### config.mk
export PLATFORM = asap7
export DESIGN_NAME = uart_rx_depacketiser_flat
export DESIGN_NICKNAME = d
export VERILOG_FILES = /design/src/rtl/uart_rx_depacketiser_if.sv /design/src/rtl/uart_rx_depacketiser.sv /design/src/flat_wrapper.sv
export SDC_FILE = /design/constraint.sdc
export NUM_CORES = 1
export LEC_CHECK = 0
export ABC_AREA = 1
export BUFFER_PORTS_ARGS = -buffer_cell BUFx2_ASAP7_75t_R
export CORE_MARGIN = 0.75
export CORE_UTILIZATION = 53
export CORNER = BC
export DETAILED_ROUTE_END_ITERATION = 16
export PLACE_DENSITY = 0.76
export SLEW_MARGIN = 10
export SYNTH_ARGS = -nofsm -noshare
export SYNTH_HDL_FRONTEND = slang
export SYNTH_SLANG_ARGS = --single-unit
export TNS_END_PERCENT = 50
### constraint.sdc
# times in ps, capacitances in fF
create_clock -name ipClk -period 219 [get_ports ipClk]
set_clock_uncertainty 20 [all_clocks]
set_input_delay 54.75 -clock ipClk [delete_from_list [all_inputs] [get_ports ipClk]]
set_output_delay 54.75 -clock ipClk [all_outputs]
set_load 5 [all_outputs]
### src/rtl/uart_rx_depacketiser_if.sv
// ============================================================================
// Module   : uart_rx_depacketiser_if
// Brief    : Byte-in / payload-out bundle of the UART RX depacketiser.
// Revision : 1.0 - initial release
// ============================================================================
`default_nettype none

interface uart_rx_depacketiser_if;
  logic [7:0] ipRxData;
  logic       ipRxValid;
  logic       opValid;
  logic       opSoP;
  logic       opEoP;
  logic [7:0] opDestination;
  logic [7:0] opSource;
  logic [7:0] opLength;
  logic [7:0] opData;
  logic       opError;

  // master: the UART / packet consumer side
  modport master (
    output ipRxData, ipRxValid,
    input  opValid, opSoP, opEoP, opDestination, opSource, opLength, opData, opError
  );

  // slave: the depacketiser itself
  modport slave (
    input  ipRxData, ipRxValid,
    output opValid, opSoP, opEoP, opDestination, opSource, opLength, opData, opError
  );
endinterface

`default_nettype wire

### src/rtl/uart_rx_depacketiser.sv
// ============================================================================
// Module   : uart_rx_depacketiser
// Brief    : Splits a UART byte stream (55 Dst Src Len payload) into packets.
//            Optional macro UART_RX_DEPACK_ADDR_FILTER_EN drops payload whose
//            Destination differs from ADDRESS.
// Revision : 1.0 - initial release
// ============================================================================
`default_nettype none

module uart_rx_depacketiser #(
  parameter logic [7:0] ADDRESS        = 8'h7A,
  parameter int         TIMEOUT_CYCLES = 50000
) (
  input  wire logic             ipClk,
  input  wire logic             ipReset,
  uart_rx_depacketiser_if.slave bus
);

  localparam logic [2:0] c_IDLE = 3'd0;
  localparam logic [2:0] c_DEST = 3'd1;
  localparam logic [2:0] c_SRC  = 3'd2;
  localparam logic [2:0] c_LEN  = 3'd3;
  localparam logic [2:0] c_DATA = 3'd4;

  localparam logic [7:0] c_SYNC  = 8'h55;
  localparam int         c_GAP_W = $clog2(TIMEOUT_CYCLES + 1);

  logic [2:0]         r_state;
  logic [c_GAP_W-1:0] r_gap;
  logic [7:0]         r_cnt;
  logic               r_first;
  logic               r_valid;
  logic               r_sop;
  logic               r_eop;
  logic               r_err;
  logic [7:0]         r_dest;
  logic [7:0]         r_src;
  logic [7:0]         r_len;
  logic [7:0]         r_data;
  logic               w_pass;
  logic               w_timeout;

`ifdef UART_RX_DEPACK_ADDR_FILTER_EN
  assign w_pass = (r_dest == ADDRESS);
`else
  // Every packet is forwarded; the compare is constant-folded away.
  assign w_pass = (r_dest == ADDRESS) | 1'b1;
`endif

  // A byte landing on the expiry cycle wins over the timeout.
  assign w_timeout = (r_state != c_IDLE) && !bus.ipRxValid &&
                     (r_gap == c_GAP_W'(TIMEOUT_CYCLES));

  always_ff @(posedge ipClk) begin
    if (!ipReset) begin
      r_state <= c_IDLE;
      r_gap   <= '0;
      r_cnt   <= '0;
      r_first <= 1'b0;
      r_valid <= 1'b0;
      r_sop   <= 1'b0;
      r_eop   <= 1'b0;
      r_err   <= 1'b0;
      r_dest  <= '0;
      r_src   <= '0;
      r_len   <= '0;
      r_data  <= '0;
    end else begin
      r_valid <= 1'b0;
      r_sop   <= 1'b0;
      r_eop   <= 1'b0;
      r_err   <= 1'b0;
      if (w_timeout) begin
        r_err   <= 1'b1;
        r_state <= c_IDLE;
        r_gap   <= '0;
      end else begin
        if (r_state == c_IDLE || bus.ipRxValid)
          r_gap <= '0;
        else
          r_gap <= r_gap + 1'b1;

        if (bus.ipRxValid) begin
          case (r_state)
            c_IDLE: if (bus.ipRxData == c_SYNC) r_state <= c_DEST;
            c_DEST: begin
              r_dest  <= bus.ipRxData;
              r_state <= c_SRC;
            end
            c_SRC: begin
              r_src   <= bus.ipRxData;
              r_state <= c_LEN;
            end
            c_LEN: begin
              r_len <= bus.ipRxData;
              if (bus.ipRxData == 8'h00) begin
                r_err   <= 1'b1;
                r_state <= c_IDLE;
              end else begin
                r_cnt   <= bus.ipRxData;
                r_first <= 1'b1;
                r_state <= c_DATA;
              end
            end
            c_DATA: begin
              r_valid <= w_pass;
              r_sop   <= w_pass & r_first;
              r_eop   <= w_pass & (r_cnt == 8'd1);
              if (w_pass) r_data <= bus.ipRxData;
              r_first <= 1'b0;
              r_cnt   <= r_cnt - 8'd1;
              if (r_cnt == 8'd1) r_state <= c_IDLE;
            end
            default: r_state <= c_IDLE;
          endcase
        end
      end
    end
  end

  assign bus.opValid       = r_valid;
  assign bus.opSoP         = r_sop;
  assign bus.opEoP         = r_eop;
  assign bus.opError       = r_err;
  assign bus.opDestination = r_dest;
  assign bus.opSource      = r_src;
  assign bus.opLength      = r_len;
  assign bus.opData        = r_data;

endmodule

`default_nettype wire

### src/flat_wrapper.sv
// flat-port wrapper written by rule: the top's interface ports become plain ports
module uart_rx_depacketiser_flat 
#(
  parameter logic [7:0] ADDRESS        = 8'h7A,
  parameter int         TIMEOUT_CYCLES = 50000
)
  (ipClk, ipReset, bus_ipRxData, bus_ipRxValid, bus_opValid, bus_opSoP, bus_opEoP, bus_opDestination, bus_opSource, bus_opLength, bus_opData, bus_opError);
  uart_rx_depacketiser_if bus_i ();
  input  wire logic ipClk;
  input  wire logic ipReset;
  input wire logic [$bits(bus_i.ipRxData)-1:0] bus_ipRxData;
  input wire logic [$bits(bus_i.ipRxValid)-1:0] bus_ipRxValid;
  output wire logic [$bits(bus_i.opValid)-1:0] bus_opValid;
  output wire logic [$bits(bus_i.opSoP)-1:0] bus_opSoP;
  output wire logic [$bits(bus_i.opEoP)-1:0] bus_opEoP;
  output wire logic [$bits(bus_i.opDestination)-1:0] bus_opDestination;
  output wire logic [$bits(bus_i.opSource)-1:0] bus_opSource;
  output wire logic [$bits(bus_i.opLength)-1:0] bus_opLength;
  output wire logic [$bits(bus_i.opData)-1:0] bus_opData;
  output wire logic [$bits(bus_i.opError)-1:0] bus_opError;
  assign bus_i.ipRxData = bus_ipRxData;
  assign bus_i.ipRxValid = bus_ipRxValid;
  assign bus_opValid = bus_i.opValid;
  assign bus_opSoP = bus_i.opSoP;
  assign bus_opEoP = bus_i.opEoP;
  assign bus_opDestination = bus_i.opDestination;
  assign bus_opSource = bus_i.opSource;
  assign bus_opLength = bus_i.opLength;
  assign bus_opData = bus_i.opData;
  assign bus_opError = bus_i.opError;
  uart_rx_depacketiser #(.ADDRESS(ADDRESS), .TIMEOUT_CYCLES(TIMEOUT_CYCLES)) u_core (.ipClk(ipClk), .ipReset(ipReset), .bus(bus_i));
endmodule
## Word-level counts from Yosys, hierarchy flattened

Index checks and enable logic that the tools add are counted.

- Bits in registers: 64
- Latch bits: 0
- RAM bits: 0
- ROM bits: 0
- Input bits: 11
- Output and inout bits: 36
- Word-level logic and storage cells: 59
- Memories: 0

- Add/subtract/negate cells: 2
- Multipliers: 0
- Divide/modulo/power cells: 0
- Magnitude comparators: 0
- Equal/unequal tests: 10
- Shifts and indexed selects: 0
- Muxes and demuxes: 13
- Bitwise gates (word level): 4
- Reductions and logical operators: 18

Operators by type and width:

| operator | number |
|---|---|
| $add A16 B1 Y16 const B | 1 |
| $eq A16 B16 Y1 const B | 1 |
| $pmux W8 S2 | 1 |
| $pmux W3 S5 | 1 |
| $reduce_and A3 Y1 | 5 |
| $mux W3 | 3 |
| $eq A8 B1 Y1 const B | 1 |
| $eq A8 B7 Y1 const B | 1 |
| $logic_not A8 Y1 | 1 |
| $mux W8 | 1 |
| $sub A8 B1 Y8 const B | 1 |
| $eq A3 B2 Y1 const B | 2 |
| $mux W1 | 6 |
| $reduce_or A3 Y1 | 2 |
| $ne A2 B2 Y1 const B | 2 |
| $not A1 Y1 | 4 |
| $reduce_and A4 Y1 | 1 |
| $reduce_or A4 Y1 | 1 |
| $eq A3 B1 Y1 const B | 1 |
| $eq A3 B3 Y1 const B | 1 |
| $logic_not A3 Y1 | 1 |
| $reduce_bool A3 Y1 | 1 |
| $logic_and A1 B1 Y1 | 2 |
| $ne A2 B1 Y1 const B | 1 |
| other kinds (5) | 5 |

## Longest topological paths before layout

Gate-level depths: netlist of run 1.

- Word-level depth: 5
- Mapped depth: 8
- Gate-level depth less buffers: 7

## Least setup slack after synthesis of run 1

No wires, ideal clock.

- Path kind: register -> register
- Start point: reg u_core.r_gap[0]
- End point: reg u_core.r_gap[8]
- Setup time: 15.4 ps
- Arrival time: 155.6 ps
- Data required time: 183.6 ps
- Slack: 28.0 ps
- Cell stages (with the launch flop): 7
- Path buffers: 0
- Period minus slack after synthesis: 191.0 ps
- Cell sequence: DFFHQNx1 NOR2x2 NAND2x2 NOR2x2 NAND2x1 XNOR2x2 NOR2x1

- Longest elaborated chain between the ends: 3
- Elaborated cells between the ends (all ways): 4
- Classes of those cells: add/sub (1); eq/ne (1); reduce/logical (2)

RTL lines:

| what | line | RTL |
|---|---|---|
| start: declaration | uart_rx_depacketiser.sv:29 | `logic [c_GAP_W-1:0] r_gap;` |
| start signal: assignment | uart_rx_depacketiser.sv:81 | `r_gap <= r_gap + 1'b1;` |
| branches (longest 3 deep; another with $add A16 B1 Y16) | -- |  |

Several ways; the timed one is not identified.
A chain may end at the register's enable or synchronous reset.

## Final worst setup path of run 1

- Start point: reg u_core.r_gap[0]
- End point: reg u_core.r_gap[15]

Same word-level chain as after synthesis.

==> key figures, run 1 <==
Critical path
  – Largest stage delay on the critical path: 54 ps
  – Worst-path fanout max: 6
  – Crit path DAT: 218 ps
  – R2r worst-path depth: 7
  – Worst setup SP type: flop
  – Critical R2R Launch: u_core.r_gap[0]
  – CP endpoint kind: flop
  – Cells along the critical path: NOR2x2 > NAND2x2 > NOR2x2 > NAND2x2 > INVx1 > AO21x1 > AOI21x1
  – Setup CP Type: reg2reg
  – CP Data Required Time: 233 ps
  – CP max stage cell: DFFHQNx1
  – RR Endpoint: u_core.r_gap[15]
  – Worst R2R Setup Slack: 15 ps

Die
  – Die W: 11.0 um
  – Die Height: 11.0 um
  – Initial Utilization: 0.549
  – Core footprint: 86.8 sq um
  – Die area: 120 sq um
  – # rows: 34
  – Total I/O pin count: 47

Routing
  – M2 Wirelength: 341 um
  – M4 wire len: 57 um
  – M3 wire len: 368 um
  – Wire per inst: 1.52 um
  – DRT antenna net count: 0
  – Vias per cell: 6.10
  – Remaining DRCs: 0
  – Via count: 3,178
  – Initial DRC count: 41
  – First-pass DRT Iterations: 4
  – Routed wire length: 792 um

Power
  – Sw Share: 0.255
  – Combinational power share: 0.090
  – Sequential Power Share: 0.494
  – P_leak: 37.0 nW
  – Max VDD drop: 5.93 mV
  – Clock power frac: 0.416
  – P_sw: 0.232 mW
  – Internal power: 0.680 mW
  – Cell Pwr Density: 16,400 nW/um^2

Place
  – Port Buffer Count: 46
  – DP Wirelength: 623 um
  – GPL Wtd Cong: 0.568

Timing
  – Setup TNS: 0 ps
  – RSZ-0062 raised after global routing: no
  – # setup viols final: 0
  – Fmax: 4910 MHz
  – Final Max Slew Viols: 0
  – WHS: 15.9 ps
  – Final Hold Violating Endpoints: 0
  – Final period utilization: 0.931
  – Least-Margin Pin Slew: 59.6 ps
  – Slew headroom: 0.814
  – Final worst path period need: 204 ps

Clock tree
  – H-tree depth: 3
  – CTS hold repair buffers: 0
  – Clock-pin slew on the worst setup and hold paths: 26 ps
  – CTS Buffer Depth: 2
  – CTS Buf Count: 9
  – Postcts setup bufs: 0
  – TritonCTS clock tree: built
  – Clock tree root buffer cell: BUFx2
  – Insertion delay to the later sink of the worst-skew pair: 46 ps
  – Clock sink count: 64
  – Resize count post-CTS: 0

Min path
  – Worst Hold Path EP: u_core.r_cnt[0]
  – Worst min-delay path category: in2reg
  – Min-delay src: ipReset
  – WHS Path Cells: 3

Synthesis
  – Syn nets: 393
  – Synth Instances: 382
  – Count leader, synth: INVx1
  – Netlist Area Pre-Place: 47.6 sq um
  – Area leader, netlist: DFFHQNx1
  – Ys Warns: 1
  – Top cells by area, synth: DFFHQNx1 (39%), OA21x2 (7.7%), NAND2x1 (7.5%)
  – Seq cells post-synth: 64
  – Post-synthesis xor/xnor area fraction: 0.0236
  – Synth unique cells: 25
  – Post-synthesis async set-or-reset flop share: 0
  – Area share of and/or/nand/nor cells after synthesis: 0.278
  – Syn avg cell area: 0.125 sq um
  – Synth top cells by count: INVx1 (67), DFFHQNx1 (64), NAND2x1 (41), NOR2x1 (39), OA21x2 (36)
  – Compound-Gate Fraction of Synth Area: 0.214
  – Seq/Total Area, Yosys: 0.392
  – Largest family of logic cells by synthesized area: simple AND/OR/NAND/NOR gates
  – Top cell type's share of synthesized area: 0.392
  – Post-synthesis adder-cell area fraction: 0
  – Main synth FF type: DFFHQNx1

Run status
  – Status: complete, no violations

Run
  – Max Cap Violations: 0

Finish
  – Fill count: 462
  – Diode count: 0
  – P&R area growth vs syn: 16.8%
  – Share of layout cells above drive strength 1: 0.400
  – Net count, final: 459
  – Final Util: 0.641

GRT
  – First-pass GRT wire length: 1310 um
  – Largest net degree at the start of global routing: 23
  – Vias in the first global route: 2,965
  – Gr usage total: 0.0839
  – Remaining Overflow, GRT: 0
logic make-up (layout without fill, tap and decap cells):
group	after synthesis	in the layout
compound gates	94	94
xor+xnor	7	7
buf+inv	83	154
flops	64	64
simple gates	134	134
critical path, delay by kind of cell (launching register included):
family / cells / cell delay, ps
simple gates: 4 / 76
buf+inv: 1 / 13
flops: 1 / 54
compound gates: 2 / 28
area by class of cell:
type                            instances  area (sq um)  share of cell area
Multi-Input combinational cell        235          24.5               0.441
Sequential cell                        64          18.7               0.336
Timing Repair Buffer                   67          5.25              0.0944
Inverter                               71          3.18              0.0572
Tap cell                               68          1.98              0.0357
Clock buffer                           12          1.65              0.0296
Clock inverter                          4         0.350             0.00629
power by group through the flow:
stage | clock (mW) | sequential (mW) | combinational [mW]
after floorplan | 0 | 0.468 | 0.0604
after global placement | 0 | 0.469 | 0.0814
after detailed placement | 0 | 0.469 | 0.0819
after CTS | 0.385 | 0.451 | 0.0822
after global routing | 0.399 | 0.451 | 0.0855
final | 0.380 | 0.451 | 0.0820
routing by layer:
metal | up-vias | global-route usage | share of wire
M1 | 1334 | - | -
M2 | 1674 | 0.196 | 0.43
M3 | 129 | 0.157 | 0.46
M4 | 41 | 0.0274 | 0.072
M5 | 0 | 0.0292 | 0.032
M6 | 0 | 0 | 0
M7 | - | 0 | 0
state kept, by name, indices dropped and copies added, names as in the netlist, 3 cells and up:
name and flops:
u_core.bus.opData 8, u_core.bus.opDestination 8, u_core.bus.opLength 8, u_core.bus.opSource 8
u_core.r_cnt 8, u_core.r_gap 16, u_core.r_state 3
cell usage in the layout, fill, tap and decap left out, drive strengths merged:
master	Yosys	final
AO21	9	9
OR2	7	7
DFFHQN	64	64
NOR2	43	43
NOR3	5	5
INV	71	75
OA21	36	36
OAI21	15	15
AND3	4	4
BUF	12	79
AOI21	18	18
OA211	16	16
AND2	14	14
XOR2	4	4
NAND2	51	51
OR4	3	3
XNOR2	3	3
NAND3	3	3
AND4	4	4
through the flow:
step	area, sq um	worst slack (ps)	instances	power [mW]
2_1_floorplan	47.6	28.0	382	0.529
3_3_place_gp	53.6	9.16	505	0.550
3_5_place_dp	53.6	6.99	505	0.551
4_1_cts	55.6	15.8	521	0.917
5_1_grt	55.6	8.16	521	0.935
6_report	55.6	15.1	521	0.913
worst max-delay path by stage:
stage / from / end / slack (ps) / depth (start not counted)
final: u_core.r_gap[0] / u_core.r_gap[15] / 15 / 7
after detailed placement: bus_ipRxData[7] / u_core.r_cnt[6] / 7 / 8
after CTS: u_core.r_gap[0] / u_core.r_gap[15] / 16 / 7
after global routing: u_core.r_gap[0] / u_core.r_gap[15] / 8 / 7
after global placement: bus_ipRxData[7] / u_core.r_cnt[6] / 9 / 8
after floorplan: u_core.r_gap[0] / u_core.r_gap[8] / 28 / 6
No activity file was read; power rests on OpenSTA's default activity.
==> inputs of run 2 (changes only) <==
==> constraint.sdc (replaced) <==
# times in ps, capacitances in fF
create_clock -name ipClk -period 230 [get_ports ipClk]
set_clock_uncertainty 20 [all_clocks]
set_input_delay 11.5 -clock ipClk [delete_from_list [all_inputs] [get_ports ipClk]]
set_output_delay 11.5 -clock ipClk [all_outputs]
set_load 5 [all_outputs]
==> key figures, run 2 (synthesis results as in run 1) <==
Place
  – Dpl ws: 24.3 ps
  – GPL Wtd Cong: 0.547
  – Port Buffer Count: 46
  – Post-placement cell count: 491
  – DP Wirelength: 588 um

Clock tree
  – Clock tree root buffer cell: BUFx2
  – TritonCTS clock tree: built
  – CTS Buf Count: 9
  – Clock-pin slew on the worst setup and hold paths: 28 ps
  – CTS Buffer Depth: 2
  – Insertion delay to the later sink of the worst-skew pair: 47 ps
  – H-tree depth: 3
  – Resize count post-CTS: 0
  – Clock sink count: 64

Timing
  – # setup viols final: 0
  – Fmax: 4690 MHz
  – Final Max Slew Viols: 0
  – Least-Margin Pin Slew: 61.5 ps
  – Final worst path period need: 213 ps
  – Final worst slack: 16.8 ps
  – Setup TNS: 0 ps
  – RSZ-0062 raised after global routing: no
  – Final Hold Violating Endpoints: 0
  – Final period utilization: 0.927
  – Slew headroom: 0.808

Die
  – Die W: 11.0 um
  – Die area: 120 sq um
  – Total I/O pin count: 47
  – # rows: 34
  – Core footprint: 86.8 sq um
  – Die Height: 11.0 um
  – Initial Utilization: 0.549

Routing
  – M4 wire len: 70 um
  – Routed wire length: 841 um
  – Initial DRC count: 45
  – Vias per cell: 6.14
  – M2 Wirelength: 316 um
  – Wire per inst: 1.55 um
  – First-pass DRT Iterations: 3
  – M3 wire len: 418 um
  – Remaining DRCs: 0
  – DRT antenna net count: 0
  – Via count: 3,336

Finish
  – Final Util: 0.668
  – Number of flip-flops in the largest register: 16
  – Non-Filler Instances: 543
  – Fill count: 439
  – Area occupied by multi-input gates: 24.5 sq um
  – Net count, final: 481
  – Top reg by flops: u_core.r_gap
  – Sequential cell area: 18.7 sq um
  – P&R area growth vs syn: 21.8%
  – Diode count: 0
  – Commonest cells after routing, fill and taps aside: BUFx2 (91), INVx1 (67), DFFHQNx1 (64)
  – Most common cell after layout, fill and taps aside: BUFx2
  – Share of layout cells above drive strength 1: 0.427

Min path
  – Worst min-delay path category: in2reg

Critical path
  – Cells along the critical path: NAND2x2 > NOR2x2 > BUFx3 > INVx1 > AOI21x1 > AOI21x1 > NAND2x2 > AOI21x1
  – CP Data Required Time: 244 ps
  – CP endpoint kind: flop
  – Critical path buffer and inverter count: 2
  – Worst setup SP type: flop
  – Largest stage delay on the critical path: 52 ps
  – Delay-heaviest family, CP: buffers and inverters
  – CP dominant cell by count: AOI21x1
  – Worst-path fanout max: 15
  – CP max stage cell: DFFHQNx1
  – Crit path DAT: 227 ps
  – Setup CP Type: reg2reg

Power
  – Cell Pwr Density: 17,800 nW/um^2
  – P_leak: 38.5 nW
  – Max VDD drop: 6.79 mV

GRT
  – Remaining Overflow, GRT: 0
  – Largest net degree at the start of global routing: 22
  – Vias in the first global route: 3,181
  – Gr usage total: 0.0880
  – First-pass GRT wire length: 1380 um

Run
  – Max Cap Violations: 0

Run status
  – Status: complete, no violations
run 2: cell count changes in the layout (fill, tap and decap cells not counted), sizes merged:
cell / change
INV: -3
BUF: +25
run 2: stage by stage:
step           power [mW]  cell area [sq um]  hold WS, ps
2_1_floorplan       0.504               47.6        -1.11
3_3_place_gp        0.519               52.4         23.6
3_5_place_dp        0.519               52.4         23.8
4_1_cts              1.04               58.0        0.390
5_1_grt              1.05               58.0        0.847
6_report             1.03               58.0         1.95
run 2: cell type report:
cell class                      count  share of cell area
Clock inverter                      1             0.00176
Sequential cell                    64               0.322
Inverter                           71              0.0548
Multi-Input combinational cell    235               0.423
Tap cell                           68              0.0342
Clock buffer                       15              0.0495
Timing Repair Buffer               89               0.115
run 2: path summary, 6_finish.rpt:
kind / startpoint / endpoint / slack, ps / cells after the start
setup / recovery: u_core.r_state[0] / u_core.r_cnt[5] / 17 / 8
hold / removal: bus_ipRxData[7] / u_core.bus.opSource[7] / 2 / 5
setup reg to reg: u_core.r_state[0] / u_core.r_cnt[5] / 17 / 8
hold reg to reg: u_core.r_first / u_core.bus.opSoP / 23 / 2
run 2: repair_timing:
| action | CTS | global route |
|---|---|---|
| setup buffers | 0 | 0 |
| endpoints found under the hold margin | 49 | 0 |
| hold buffers | 36 | 0 |
run 2: where the power goes:
| group | switching (mW) | internal, mW | total (mW) | leakage [nW] |
|---|---|---|---|---|
| clock | 0.172 | 0.345 | 0.517 | 2.76 |
| combinational | 0.0489 | 0.0373 | 0.0862 | 25.2 |
| sequential | 0.00317 | 0.426 | 0.429 | 10.6 |
| total | 0.224 | 0.808 | 1.03 | 38.5 |
run 2: worst register-to-register path: stages, from the launching register on:
cell      delay [ps]
DFFHQNx1          52
NAND2x2           20
NOR2x2            12
BUFx3             28
INVx1             27
AOI21x1           12
AOI21x1           14
NAND2x2            7
AOI21x1            9
run 2: layer usage:
layer	vias up	GRT usage	share of wire
M4	52	0.0241	0.083
M7	-	0	0
M3	169	0.179	0.50
M6	0	0	0
M2	1737	0.187	0.38
M1	1378	-	-
M5	0	0.0385	0.043
==> inputs of run 3 (changes only) <==
--- a/config.mk
+++ b/config.mk
@@ -11,6 +11,7 @@
 export CORE_UTILIZATION = 53
 export CORNER = BC
 export DETAILED_ROUTE_END_ITERATION = 16
+export HOLD_SLACK_MARGIN = 8.0
 export PLACE_DENSITY = 0.76
 export SLEW_MARGIN = 10
 export SYNTH_ARGS = -nofsm -noshare
==> key figures, run 3 (synthesis results as in run 1) <==
Run status
  – Status: complete, no violations

Timing
  – RSZ-0062 raised after global routing: no
  – Slew headroom: 0.813
  – Final period utilization: 0.954
  – Fmax: 4560 MHz
  – # setup viols final: 0
  – Least-Margin Pin Slew: 59.8 ps
  – Final worst slack: 10.5 ps
  – Final Hold Violating Endpoints: 0
  – Setup TNS: 0 ps
  – Final worst path period need: 219 ps
  – Final Max Slew Viols: 0

Die
  – # rows: 34
  – Core footprint: 86.8 sq um
  – Die area: 120 sq um
  – Initial Utilization: 0.549
  – Die Height: 11.0 um
  – Total I/O pin count: 47
  – Die W: 11.0 um

Min path
  – Min-delay src: bus_ipRxData[7]
  – Worst min-delay path category: in2reg

Clock tree
  – Clock tree root buffer cell: BUFx2
  – CTS Buffer Depth: 2
  – Clock-pin slew on the worst setup and hold paths: 25 ps
  – Resize count post-CTS: 0
  – H-tree depth: 3
  – Postcts setup bufs: 0
  – CTS Buf Count: 9
  – Insertion delay to the later sink of the worst-skew pair: 46 ps
  – Clock sink count: 64
  – TritonCTS clock tree: built

Critical path
  – Worst setup SP type: flop
  – Crit path DAT: 239 ps
  – Setup CP Type: reg2reg
  – Crit path from: u_core.r_state[1]
  – Worst-path fanout max: 15
  – CP Data Required Time: 249 ps
  – Critical R2R Launch: u_core.r_state[1]
  – CP endpoint kind: flop

GRT
  – Vias in the first global route: 3,272
  – Most Crowded Layer GR: M2
  – M3 Usage GRT: 0.190
  – M4 global-route usage: 0.0212
  – Gr usage total: 0.0917
  – Largest net degree at the start of global routing: 19
  – First-pass GRT wire length: 1440 um
  – M2 Use GR: 0.195
  – Remaining Overflow, GRT: 0

Run
  – Max Cap Violations: 0

Routing
  – Routed wire length: 873 um
  – DRT antenna net count: 0
  – Remaining DRCs: 0
  – First-pass DRT Iterations: 3
  – Initial DRC count: 63
  – Vias per cell: 6.12
  – Wire per inst: 1.57 um
  – Via count: 3,404

Finish
  – Top reg by flops: u_core.r_gap
  – Number of flip-flops in the largest register: 16
  – Share of layout cells above drive strength 1: 0.443
  – Diode count: 0
  – Most common cell after layout, fill and taps aside: BUFx2
  – Net count, final: 494
  – P&R area growth vs syn: 23.8%
  – Commonest cells after routing, fill and taps aside: BUFx2 (104), INVx1 (67), DFFHQNx1 (64)

Place
  – DP Wirelength: 588 um
  – Port Buffer Count: 46
  – GPL Wtd Cong: 0.547
  – Dpl ws: 24.3 ps

Power
  – Cell Pwr Density: 17,600 nW/um^2
  – Max VDD drop: 6.80 mV
  – P_leak: 39.3 nW
## run 3: changes by cell type in the layout (fill, tap and decap cells not counted)
cell,before,now
BUFx2,91,104
## run 3: per-layer routing
| metal | wire, um | up-vias |
|---|---|---|
| M4 | 68 | 47 |
| M6 | 0 | 0 |
| M7 | 0 | - |
| M5 | 35 | 0 |
| M1 | - | 1404 |
| M2 | 323 | 1781 |
| M3 | 445 | 172 |
## run 3: worst paths after layout
| kind | slack, ps | end | cells past startpoint |
|---|---|---|---|
| worst min-delay path | 12 | u_core.r_state[1] | 8 |
| worst max register to register | 11 | u_core.r_state[2] | 9 |
| worst min register to register | 23 | u_core.bus.opSoP | 2 |
| worst max-delay path | 11 | u_core.r_state[2] | 9 |
## run 3: cell type report
type / instances / area (sq um)
multi-input combinational: 235 / 24.5
inverter: 71 / 3.18
tap: 68 / 1.98
sequential: 64 / 18.7
clock inverter: 1 / 0.102
clock buffer: 15 / 2.87
timing repair buffer: 102 / 7.60
fill: 430 / 27.8
## run 3: metrics by stage
stage | util | hold WS, ps | area (sq um) | total power, mW | std cells
2_1_floorplan | - | -1.11 | 47.6 | 0.504 | 382
3_3_place_gp | 0.604 | 23.6 | 52.4 | 0.519 | 491
3_5_place_dp | 0.604 | 23.8 | 52.4 | 0.519 | 491
4_1_cts | 0.679 | 8.82 | 58.9 | 1.04 | 556
5_1_grt | 0.679 | 10.2 | 58.9 | 1.06 | 556
6_report | 0.679 | 12.1 | 58.9 | 1.03 | 556
## run 3: what timing repair did
item	4_1_cts	5_1_grt
hold endpoints to repair	52	0
setup endpoints to repair	0	0
hold buffers	49	0
## run 3: critical path: stages, from the launching register on
cell	delay [ps]
DFFHQNx1	54
NAND2x2	14
NOR2x2	12
BUFx3	28
OAI21x1	14
NAND2x1	20
OAI21x1	9
BUFx2	15
AOI21x1	8
BUFx2	15
## run 3: power by group
group / internal (mW) / total, mW / switching [mW]
Clock: 0.345 / 0.516 / 0.172
Sequential: 0.426 / 0.429 / 0.00320
Combinational: 0.0388 / 0.0886 / 0.0498
Total: 0.809 / 1.03 / 0.225
